File: src/rtl/descontador_n_pkg.sv
// Shared types and defaults for the contador library counters (contadorN, descontador_n).
package descontador_n_pkg;

  typedef enum logic [1:0] {
    ST_IDLE = 2'd0,
    ST_RUN  = 2'd1,
    ST_DONE = 2'd2
  } desc_state_t;

  localparam int unsigned CONTADOR_BITS_DEF    = 8;
  localparam int unsigned DESCONTADOR_BITS_DEF = 8;
  localparam int unsigned DESCONTADOR_PRESC_DEF = 4;

endpackage

File: src/rtl/descontador_presc.sv
// Prescaler tick generator: pulses tick on every PRESC_DIV-th enabled falling edge of NEclk.
module descontador_presc #(
  parameter int unsigned PRESC_DIV = 4
) (
  input  logic NEclk,
  input  logic Reset,
  input  logic Clear,
  input  logic Enable,
  output logic tick
);

  localparam int unsigned PW = (PRESC_DIV > 1) ? $clog2(PRESC_DIV) : 1;

  logic [PW-1:0] presc;

  assign tick = Enable && (presc == PW'(PRESC_DIV - 1));

  always_ff @(negedge NEclk) begin
    if (Reset || Clear) begin
      presc <= '0;
    end else if (Enable) begin
      presc <= tick ? '0 : presc + 1'b1;
    end
  end

endmodule

File: src/rtl/descontador_n.sv
// Loadable down-counter with registered terminal-count pulse and optional auto-reload.
// Define DESCONTADOR_PRESC_EN to step the count only every PRESC_DIV enabled edges.
module descontador_n
  import descontador_n_pkg::*;
#(
  parameter int unsigned BITS      = DESCONTADOR_BITS_DEF,
  parameter int unsigned PRESC_DIV = DESCONTADOR_PRESC_DEF
) (
  input  logic            NEclk,
  input  logic            Reset,
  input  logic            Enable,
  input  logic            Load,
  input  logic [BITS-1:0] LoadValue,
  input  logic            AutoReload,
  output logic [BITS-1:0] count,
  output logic            Zero,
  output logic            TC,
  output logic            Busy
);

  if (PRESC_DIV < 2) begin : g_div_check
    $error("descontador_n: PRESC_DIV must be >= 2");
  end

  desc_state_t     state, state_n;
  logic [BITS-1:0] reload, reload_n, count_n;
  logic            tc_n;
  logic            step;

`ifdef DESCONTADOR_PRESC_EN
  descontador_presc #(
    .PRESC_DIV (PRESC_DIV)
  ) u_presc (
    .NEclk  (NEclk),
    .Reset  (Reset),
    .Clear  (Load),
    .Enable (Enable),
    .tick   (step)
  );
`else
  assign step = Enable;
`endif

  always_ff @(negedge NEclk) begin
    if (Reset) begin
      state  <= ST_IDLE;
      count  <= '0;
      reload <= '0;
      TC     <= 1'b0;
      Busy   <= 1'b0;
    end else begin
      state  <= state_n;
      count  <= count_n;
      reload <= reload_n;
      TC     <= tc_n;
      Busy   <= (state_n == ST_RUN);
    end
  end

  // Load overrides any step, so a load on the terminal edge suppresses TC.
  always_comb begin
    state_n  = state;
    count_n  = count;
    reload_n = reload;
    tc_n     = 1'b0;
    if (Load) begin
      count_n  = LoadValue;
      reload_n = LoadValue;
      state_n  = (LoadValue != '0) ? ST_RUN : ST_DONE;
    end else begin
      unique case (state)
        ST_RUN: begin
          if (step) begin
            if (count > BITS'(1)) begin
              count_n = count - 1'b1;
            end else begin
              tc_n = 1'b1;
              if (AutoReload) begin
                count_n = reload;
              end else begin
                count_n = '0;
                state_n = ST_DONE;
              end
            end
          end
        end
        ST_IDLE, ST_DONE: ;
        default: state_n = ST_IDLE;
      endcase
    end
  end

  always_comb begin
    Zero = (count == '0);
  end

endmodule

File: config.mk
export PLATFORM = ihp-sg13g2
export DESIGN_NAME = descontador_n
export DESIGN_NICKNAME = d
export VERILOG_FILES = /design/src/rtl/descontador_n_pkg.sv /design/src/rtl/descontador_presc.sv /design/src/rtl/descontador_n.sv
export SDC_FILE = /design/constraint.sdc
export NUM_CORES = 1
export LEC_CHECK = 0
export BUFFER_PORTS_ARGS = -buffer_cell sg13g2_buf_2
export CAP_MARGIN = 20
export CORE_AREA = 22 22 85 88
export CTS_CLUSTER_SIZE = 5
export DETAILED_ROUTE_END_ITERATION = 8
export DIE_AREA = 0 0 107 110
export GPL_TIMING_DRIVEN = 1
export PLACE_DENSITY = 0.82
export SKIP_CTS_REPAIR_TIMING = 1
export SYNTH_ARGS = -nofsm -noshare
export SYNTH_HDL_FRONTEND = slang
export SYNTH_SLANG_ARGS = --single-unit
File: constraint.sdc
create_clock -name NEclk -period 2.1 [get_ports NEclk]
set_input_delay 0.21 -clock NEclk [delete_from_list [all_inputs] [get_ports NEclk]]
set_output_delay 0.21 -clock NEclk [all_outputs]
set_load 0.01 [all_outputs]
==> impl_metrics.env, run 1 <==
export IMPL_grt_remaining_overflow=0
export IMPL_synthMuxAreaShare_pct=1.87
export IMPL_finalNetCount=230
export IMPL_hold_class="flop to flop"
export IMPL_p_sw_share_pct=24.9
export IMPL_clkSlewWorstSetupHoldPaths_ns=0.03
export IMPL_synthSimpleGateAreaFrac_pct=29.4
export IMPL_hpwl_mm=3.42
export IMPL_worst_ep_arrival_time_ns=2.00
export IMPL_metal2_length_mm=2.51
export IMPL_rsz0062_at_grt="yes"
export IMPL_pwr_share_seq_pct=60.8
export IMPL_ys_types=30
export IMPL_setup_ws_ns=-0.115
export IMPL_finalWirelength_mm=4.50
export IMPL_status="finished with violations"
export IMPL_setup_viol=1
export IMPL_via_count=1188
export IMPL_grt_pass1_wl_mm=6.95
export IMPL_ios=24
export IMPL_clockPowerShare_pct=23.8
export IMPL_numClockSinks=19
export IMPL_worstMarginPinSlew_ns=0.212
export IMPL_syn_avg_cell_area_sq_um=15.2
export IMPL_tapCellCount=0
export IMPL_cellLeakagePower_nw=99.0
export IMPL_crit_end="Zero"
export IMPL_crit_fanout=5
export IMPL_end_kind="primary output"
export IMPL_cts_root_buf="buf_2"
export IMPL_drtIter0Drc=99
export IMPL_violations="negative setup slack"
export IMPL_wl_metal3_mm=1.79
export IMPL_drt_wirelength_per_cell_um=20.8
export IMPL_dieArea_sq_mm=0.0118
export IMPL_drv_fanout=0
export IMPL_die_width_um=107
export IMPL_max_clock_path_buffers=2
export IMPL_crit_required_ns=1.89
export IMPL_holdWs_ns=0.299
export IMPL_slew_viol_final=0
export IMPL_combPwrFrac_pct=15.4
export IMPL_ir_drop_mv=2.67
export IMPL_drc=0
export IMPL_synth_ff_type="dfrbpq_1"
export IMPL_p_sw_mw=0.215
export IMPL_rr_worst_depth=8
export IMPL_r2r_end="state[1]$_SDFF_NP0_"
export IMPL_num_antenna_cells=0
export IMPL_first_pass_iters=4
export IMPL_skew_ns=0.0190
export IMPL_intPower_mw=0.650
export IMPL_tritoncts="done"
export IMPL_yosys_area_top_type_share_pct=45.6
export IMPL_port_buffers=23
export IMPL_ys_seq_area_share_pct=45.6
export IMPL_dp_cells=182
export IMPL_synth_xor_area_share_pct=1.42
export IMPL_die_h_um=110
export IMPL_netlist_area_sq_mm=0.00204
export IMPL_p_per_area_mw_per_mm2=330
export IMPL_r2r_start="count[7]$_SDFFE_NP0P_"
export IMPL_mostFrequentLayoutCells="28 x buf_2, 26 x inv_1, 25 x buf_1"
export IMPL_grt_max_degree=9
export IMPL_metal4WireLength_um=201
export IMPL_synth_warnings=1
export IMPL_drive_gt1_share_pct=17.6
export IMPL_regToRegSetupSlack_ns=0.76
export IMPL_num_rows=17
export IMPL_fin_cells=216
export IMPL_synth_comb_area_leader="simple AND/OR/NAND/NOR gates"
export IMPL_synth_top_area_cell="dfrbpq_1"
export IMPL_mostFrequentLayoutCell="buf_2"
export IMPL_synth_compound_area_share_pct=14.9
export IMPL_core_sq_mm=0.00404
export IMPL_synth_seq_cells=19
export IMPL_antenna_found_initial=0
export IMPL_vias_per_cell=5.50
export IMPL_maxSlewHeadroom_pct=91.5
export IMPL_track_usage_pct=5.46
export IMPL_ant_nets=0
export IMPL_finalHoldViolCount=0
export IMPL_clock_latency_ns=0.24
export IMPL_crit_type="flop to primary output"
export IMPL_synthTopCellsByArea="dfrbpq_1 46%, nand2_1 6.8%, a21oi_1 6.7%"
export IMPL_initial_utilization_pct=50.5
export IMPL_drv_cap=0
export IMPL_grt_pass1_vias=1149
export IMPL_area_growth_pct=28.7
export IMPL_startpoint_type="flop"
export IMPL_htreeDepth=2
export IMPL_cts_buffers=5
export IMPL_startpoint="count[7]$_SDFFE_NP0P_"
export IMPL_synthCells=134
export IMPL_gp_congestion=0.477
logic make-up (layout without fill, tap and decap cells):
| group | Yosys count | in the layout |
|---|---|---|
| AND/OR/NAND/NOR | 63 | 63 |
| AO/OA/AOI/OAI | 32 | 32 |
| flip-flops | 19 | 19 |
| buffers and inverters | 15 | 79 |
| XOR/XNOR | 2 | 2 |
| multiplexers | 2 | 2 |
| other | 1 | 19 |
cell usage after synthesis (3+ instances only):
library cell	number
nand3_1	5
nor2_1	6
nand4_1	4
nor4_1	4
and3_1	3
a21oi_1	15
nor3_1	7
buf_1	5
nand2_1	19
o21ai_1	14
inv_1	7
nor2b_1	4
dfrbpq_1	19
power by group through the flow:
stage | Clock, mW | Sequential, mW | Combinational [mW]
2_1_floorplan | 0.0406 | 0.532 | 0.0777
6_report | 0.206 | 0.526 | 0.133
4_1_cts | 0.207 | 0.527 | 0.121
5_1_grt | 0.243 | 0.527 | 0.147
3_3_place_gp | 0.0406 | 0.529 | 0.117
3_5_place_dp | 0.0406 | 0.531 | 0.120
how the worst min path moves through the flow:
stage	cells past startpoint	startpoint	end	slack, ns
2_1_floorplan	2	reload[0]$_SDFFE_NP0P_	reload[0]$_SDFFE_NP0P_	0.28
3_3_place_gp	2	reload[6]$_SDFFE_NP0P_	count[6]$_SDFFE_NP0P_	0.29
3_5_place_dp	2	reload[6]$_SDFFE_NP0P_	count[6]$_SDFFE_NP0P_	0.30
4_1_cts	2	reload[6]$_SDFFE_NP0P_	count[6]$_SDFFE_NP0P_	0.30
5_1_grt	2	reload[3]$_SDFFE_NP0P_	reload[3]$_SDFFE_NP0P_	0.32
6_report	2	reload[6]$_SDFFE_NP0P_	count[6]$_SDFFE_NP0P_	0.30
cell type report:
| class | count | area, sq um |
|---|---|---|
| fill | 220 | 1420 |
| multi-input combinational | 99 | 974 |
| sequential | 19 | 936 |
| timing repair buffer | 48 | 390 |
| tie | 19 | 138 |
| clock inverter | 20 | 109 |
| clock buffer | 5 | 45.4 |
| inverter | 6 | 32.7 |
routing by layer:
metal | global-route usage (%) | vias up | part of all wire, %
Metal5 | 0 | - | 0
Metal4 | 0 | 0 | 4.5
Metal3 | 7.48 | 40 | 40
Metal2 | 15.2 | 517 | 56
Metal1 | - | 631 | -
worst max-delay path: stages (launching register included):
cell      delay [ns]
dfrbpq_2        0.20
nor4_2          0.16
and2_2          0.16
nor2b_2         0.11
buf_2           0.09
registers in the layout (all words and copies together), names as in the netlist:
name,flops
count,8
reload,8
TC,1
state,2
per-stage QoR:
step                total power, mW  setup WS, ns  instance area, sq um  TNS, ns  utilization (%)
floorplan                     0.651       0.00774                  2170        0                -
global route                  0.916        -0.197                  2630   -0.197             65.0
global placement              0.686         0.113                  2400        0             59.3
CTS                           0.854        -0.178                  2550   -0.178             63.0
finish                        0.865        -0.115                  2630   -0.115             65.0
detailed placement            0.691        0.0709                  2400        0             59.3
Note: power is estimated with default switching activity, not from simulation.
==> run 2: changes to the inputs <==
Clock period 2.1 ns to 2.55 ns, I/O delays scaled along.
==> run 2 against run 1 <==
  * The flow now finishes without violations
  * Sequential cell count did not move
  * Worst hold slack better by 0.0064 ns
  * Final area shrank 2.0%
  * Non-clock buffer count shrank 9
  * Combinational power is 23% lower
  * Critical path type unchanged
==> impl_metrics.env, run 2 (synthesized netlist as in run 1, its figures left out) <==
export IMPL_status="complete, no violations"
export IMPL_track_usage_pct=5.25
export IMPL_mostFrequentLayoutCell="buf_2"
export IMPL_dp_cells=177
export IMPL_intPower_mw=0.534
export IMPL_hold_class="flop to flop"
export IMPL_core_sq_mm=0.00404
export IMPL_maxSlewHeadroom_pct=90.9
export IMPL_drive_gt1_share_pct=20.3
export IMPL_worst_path_dominant_cell_family="simple AND/OR/NAND/NOR gates"
export IMPL_drc=0
export IMPL_ios=24
export IMPL_grt_pass1_vias=1109
export IMPL_first_pass_iters=4
export IMPL_num_antenna_cells=0
export IMPL_clkSlewWorstSetupHoldPaths_ns=0.03
export IMPL_finalHoldViolCount=0
export IMPL_max_clock_path_buffers=2
export IMPL_port_buffers=23
export IMPL_busiest_layer="Metal2"
export IMPL_worst_ep_arrival_time_ns=2.24
export IMPL_grt_use_metal2_pct=13.8
export IMPL_htreeDepth=2
export IMPL_use_metal3_pct=7.83
export IMPL_fin_cells=207
export IMPL_rsz0062_at_grt="no"
export IMPL_hpwl_mm=3.31
export IMPL_initial_utilization_pct=50.5
export IMPL_clockPowerShare_pct=23.7
export IMPL_dieArea_sq_mm=0.0118
export IMPL_crit_type="flop to primary output"
export IMPL_clock_latency_ns=0.23
export IMPL_p_sw_mw=0.174
export IMPL_holdWs_ns=0.306
export IMPL_power_mw=0.708
export IMPL_reg_top3="count: 8 flops, reload: 8 flops, state: 2 flops"
export IMPL_drtIter0Drc=96
export IMPL_setup_viol=0
export IMPL_nFillCells=225
export IMPL_die_h_um=110
export IMPL_p_per_area_mw_per_mm2=275
export IMPL_area_growth_pct=26.2
export IMPL_p_sw_share_pct=24.6
export IMPL_pwr_share_seq_pct=61.7
export IMPL_grt_use_metal4_pct=0
export IMPL_final_util_pct=63.7
export IMPL_max_stage_delay_ns=0.20
export IMPL_tritoncts="done"
export IMPL_skew_ns=0.0163
export IMPL_grt_remaining_overflow=0
export IMPL_slowest_stage="dfrbpq_2"
export IMPL_crit_chain="nor4_2, and2_2, nor2b_2, buf_2"
export IMPL_combPwrFrac_pct=14.5
export IMPL_crit_buf_inv=1
export IMPL_end_kind="primary output"
export IMPL_ir_drop_mv=1.97
export IMPL_via_count=1165
export IMPL_finalNetCount=221
export IMPL_ant_nets=0
export IMPL_num_rows=17
export IMPL_worstMarginPinSlew_ns=0.227
export IMPL_tapCellCount=0
export IMPL_cellLeakagePower_nw=101
export IMPL_drv_fanout=0
export IMPL_mostFrequentLayoutCells="29 x buf_2, 26 x inv_1, 19 x tiehi, 19 x nand2_1"
export IMPL_die_width_um=107
export IMPL_cts_buffers=5
export IMPL_grt_pass1_wl_mm=6.72
export IMPL_antenna_found_initial=0
export IMPL_finalWirelength_mm=4.33
export IMPL_cts_root_buf="buf_2"
export IMPL_drv_cap=0
export IMPL_numClockSinks=19
export IMPL_startpoint_type="flop"
export IMPL_drt_wirelength_per_cell_um=20.9
export IMPL_slew_viol_final=0
export IMPL_vias_per_cell=5.63
export IMPL_gp_congestion=0.487
export IMPL_crit_fanout=3
export IMPL_grt_max_degree=9
export IMPL_crit_required_ns=2.30
## run 2: final timing paths
check	start	end	slack, ns	cells after the start
max	count[7]$_SDFFE_NP0P_	Zero	0.05	4
max reg2reg	count[7]$_SDFFE_NP0P_	count[5]$_SDFFE_NP0P_	1.20	8
min	reload[5]$_SDFFE_NP0P_	reload[5]$_SDFFE_NP0P_	0.31	2
min reg2reg	reload[5]$_SDFFE_NP0P_	reload[5]$_SDFFE_NP0P_	0.31	2
## run 2: metrics by stage
stage          setup TNS, ns  setup slack [ns]  instance area, sq um
6_report                   0            0.0530                  2570
4_1_cts              -0.0642           -0.0642                  2510
3_3_place_gp               0             0.227                  2360
3_5_place_dp               0             0.179                  2360
2_1_floorplan              0             0.149                  2170
5_1_grt                    0           0.00442                  2570
## run 2: worst register-to-register path, stage by stage, from the launching register on
cell and delay (ns):
dfrbpq_2 0.20, nor4_2 0.18, and2_2 0.16, buf_1 0.10, buf_1 0.08, buf_1 0.16, and3_1 0.16, nor4_1 0.04
nor4_1 0.11
## run 2: routing by layer
| metal | wire length, um | up-vias |
|---|---|---|
| Metal5 | 4 | - |
| Metal4 | 107 | 2 |
| Metal3 | 1830 | 31 |
| Metal2 | 2380 | 517 |
| Metal1 | - | 615 |
## run 2: power groups by stage
| stage | logic (mW) | registers, mW | clock network (mW) |
|---|---|---|---|
| after floorplan | 0.0639 | 0.438 | 0.0334 |
| after global placement | 0.0907 | 0.438 | 0.0334 |
| after detailed placement | 0.0922 | 0.439 | 0.0334 |
| after CTS | 0.0928 | 0.436 | 0.170 |
| after global routing | 0.114 | 0.438 | 0.194 |
| final | 0.103 | 0.437 | 0.168 |
## run 2: area by class of cell
cell class | count | area [sq um] | share of cell area [%]
clock buffers | 5 | 45.4 | 1.76
clock inverters | 20 | 109 | 4.23
inverters | 6 | 32.7 | 1.27
multi-input cells | 99 | 982 | 38.2
flip-flops and latches | 19 | 940 | 36.5
tie cells | 19 | 138 | 5.36
repair buffers | 39 | 327 | 12.7
==> run 3: changes to the inputs <==
Settings changed: CORE_AREA 22 22 85 88 to not set, CORE_MARGIN set to 22, CORE_UTILIZATION set to 44, DIE_AREA 0 0 107 110 to not set, PLACE_DENSITY 0.82 to 0.72.
==> run 3 against run 2 <==
  * Setup slack improved by 0.023 ns
  * Sequential cell count did not move
  * Total power rose by 0.55%
  * Die area rose by 6.7%
  * Sequential power barely moved
  * Register-to-register slack improved by 0.09 ns
  * Clock skew fell by 0.0059 ns
  * Non-clock buffer count rose by 1
  * Routed wire length rose by 6.5%
  * Largest cell class unchanged
  * Highest routed layer is now Metal4
==> impl_metrics.env, run 3 (synthesized netlist as in run 1, its figures left out) <==
export IMPL_clkSlewWorstSetupHoldPaths_ns=0.03
export IMPL_area_growth_pct=27.0
export IMPL_crit_required_ns=2.30
export IMPL_htreeDepth=2
export IMPL_reg_top3="count: 8 flops, reload: 8 flops, state: 2 flops"
export IMPL_startpoint_type="flop"
export IMPL_ios=24
export IMPL_ant_nets=0
export IMPL_worst_ep_arrival_time_ns=2.22
export IMPL_die_width_um=112
export IMPL_first_pass_iters=4
export IMPL_ir_drop_mv=1.89
export IMPL_hold_end="reload[4]$_SDFFE_NP0P_"
export IMPL_worst_path_dominant_cell_family="simple AND/OR/NAND/NOR gates"
export IMPL_die_h_um=112
export IMPL_r2r_start="count[1]$_SDFFE_NP0P_"
export IMPL_drt_wirelength_per_cell_um=22.1
export IMPL_tapCellCount=0
export IMPL_cellLeakagePower_nw=115
export IMPL_numClockSinks=19
export IMPL_setup_viol=0
export IMPL_drv_cap=0
export IMPL_antenna_found_initial=0
export IMPL_tritoncts="done"
export IMPL_finalWirelength_mm=4.61
export IMPL_r2r_end="count[7]$_SDFFE_NP0P_"
export IMPL_status="complete, no violations"
export IMPL_dieArea_sq_mm=0.0126
export IMPL_slowest_stage="dfrbpq_2"
export IMPL_drv_fanout=0
export IMPL_hold_class="flop to flop"
export IMPL_max_clock_path_buffers=2
export IMPL_mostFrequentLayoutCell="buf_2"
export IMPL_crit_chain="nor4_2, and2_2, nor2b_1, buf_2"
export IMPL_grt_pass1_vias=1176
export IMPL_p_per_area_mw_per_mm2=275
export IMPL_worstMarginPinSlew_ns=0.207
export IMPL_drtIter0Drc=55
export IMPL_grt_pass1_wl_mm=7.27
export IMPL_rr_worst_depth=6
export IMPL_tns_ns=0
export IMPL_num_rows=17
export IMPL_fin_area_sq_mm=0.00259
export IMPL_crit_buf_inv=1
export IMPL_crit_type="flop to primary output"
export IMPL_core_sq_mm=0.00435
export IMPL_port_buffers=23
export IMPL_crit_fanout=7
export IMPL_track_usage_pct=5.30
export IMPL_cp_depth=4
export IMPL_maxSlewHeadroom_pct=91.7
export IMPL_cts_root_buf="buf_2"
export IMPL_finalNetCount=222
export IMPL_place_area_sq_mm=0.00238
export IMPL_skew_ns=0.0104
export IMPL_holdCritStartpoint="reload[4]$_SDFFE_NP0P_"
export IMPL_num_antenna_cells=0
export IMPL_via_count=1191
export IMPL_slew_viol_final=0
export IMPL_end_kind="primary output"
export IMPL_grt_max_degree=9
export IMPL_drive_gt1_share_pct=19.7
export IMPL_clock_latency_ns=0.23
export IMPL_max_stage_delay_ns=0.22
export IMPL_min_path_cells=2
export IMPL_drc=0
export IMPL_gp_congestion=0.512
export IMPL_vias_per_cell=5.73
export IMPL_regToRegSetupSlack_ns=1.29
export IMPL_finalHoldViolCount=0
export IMPL_initial_utilization_pct=46.9
export IMPL_cts_buffers=5
export IMPL_hpwl_mm=3.45
export IMPL_grt_remaining_overflow=0
export IMPL_mostFrequentLayoutCells="28 x buf_2, 26 x inv_1, 19 x tiehi, 19 x nand2_1, 16 x buf_1"
==> run 3: cell type report <==
type | count | area, sq um
Fill cell | 261 | 1760
Clock inverter | 20 | 109
Tie cell | 19 | 138
Inverter | 6 | 32.7
Timing Repair Buffer | 40 | 348
Sequential cell | 19 | 940
Multi-Input combinational cell | 99 | 978
Clock buffer | 5 | 45.4
==> run 3: power by group <==
group / total, mW / internal, mW / switching [mW]
registers: 0.437 / 0.425 / 0.0125
logic: 0.102 / 0.0453 / 0.0569
clock network: 0.172 / 0.0634 / 0.109
total: 0.712 / 0.534 / 0.178
==> run 3: tightest hold or removal path: stages, from the launching register on <==
cell and delay [ns]:
dfrbpq_1 0.18, nand2_1 0.04, a21oi_1 0.05
==> run 3: how the worst max path moves through the flow <==
| stage | startpoint | to |
|---|---|---|
| 6_report | count[1]$_SDFFE_NP0P_ | Zero |
| 3_3_place_gp | count[5]$_SDFFE_NP0P_ | Zero |
| 4_1_cts | count[5]$_SDFFE_NP0P_ | Zero |
| 5_1_grt | count[5]$_SDFFE_NP0P_ | Zero |
| 3_5_place_dp | count[5]$_SDFFE_NP0P_ | Zero |
| 2_1_floorplan | count[1]$_SDFFE_NP0P_ | Zero |
==> run 3: metrics by stage <==
step / total power [mW] / setup WS (ns) / util (%) / hold WS [ns] / instances
floorplan: 0.535 / 0.149 / - / 0.278 / 152
global placement: 0.565 / 0.196 / 54.8 / 0.297 / 178
detailed placement: 0.568 / 0.160 / 54.8 / 0.300 / 178
CTS: 0.705 / -0.0906 / 58.2 / 0.310 / 202
global route: 0.751 / -0.0115 / 59.6 / 0.327 / 208
finish: 0.712 / 0.0756 / 59.6 / 0.307 / 208
==> run 3: per-layer routing <==
layer	vias up	wire, um	global-route usage [%]
Metal5	-	0	0
Metal4	0	266	0.270
Metal3	49	2010	8.34
Metal2	524	2330	13.3
Metal1	618	-	-
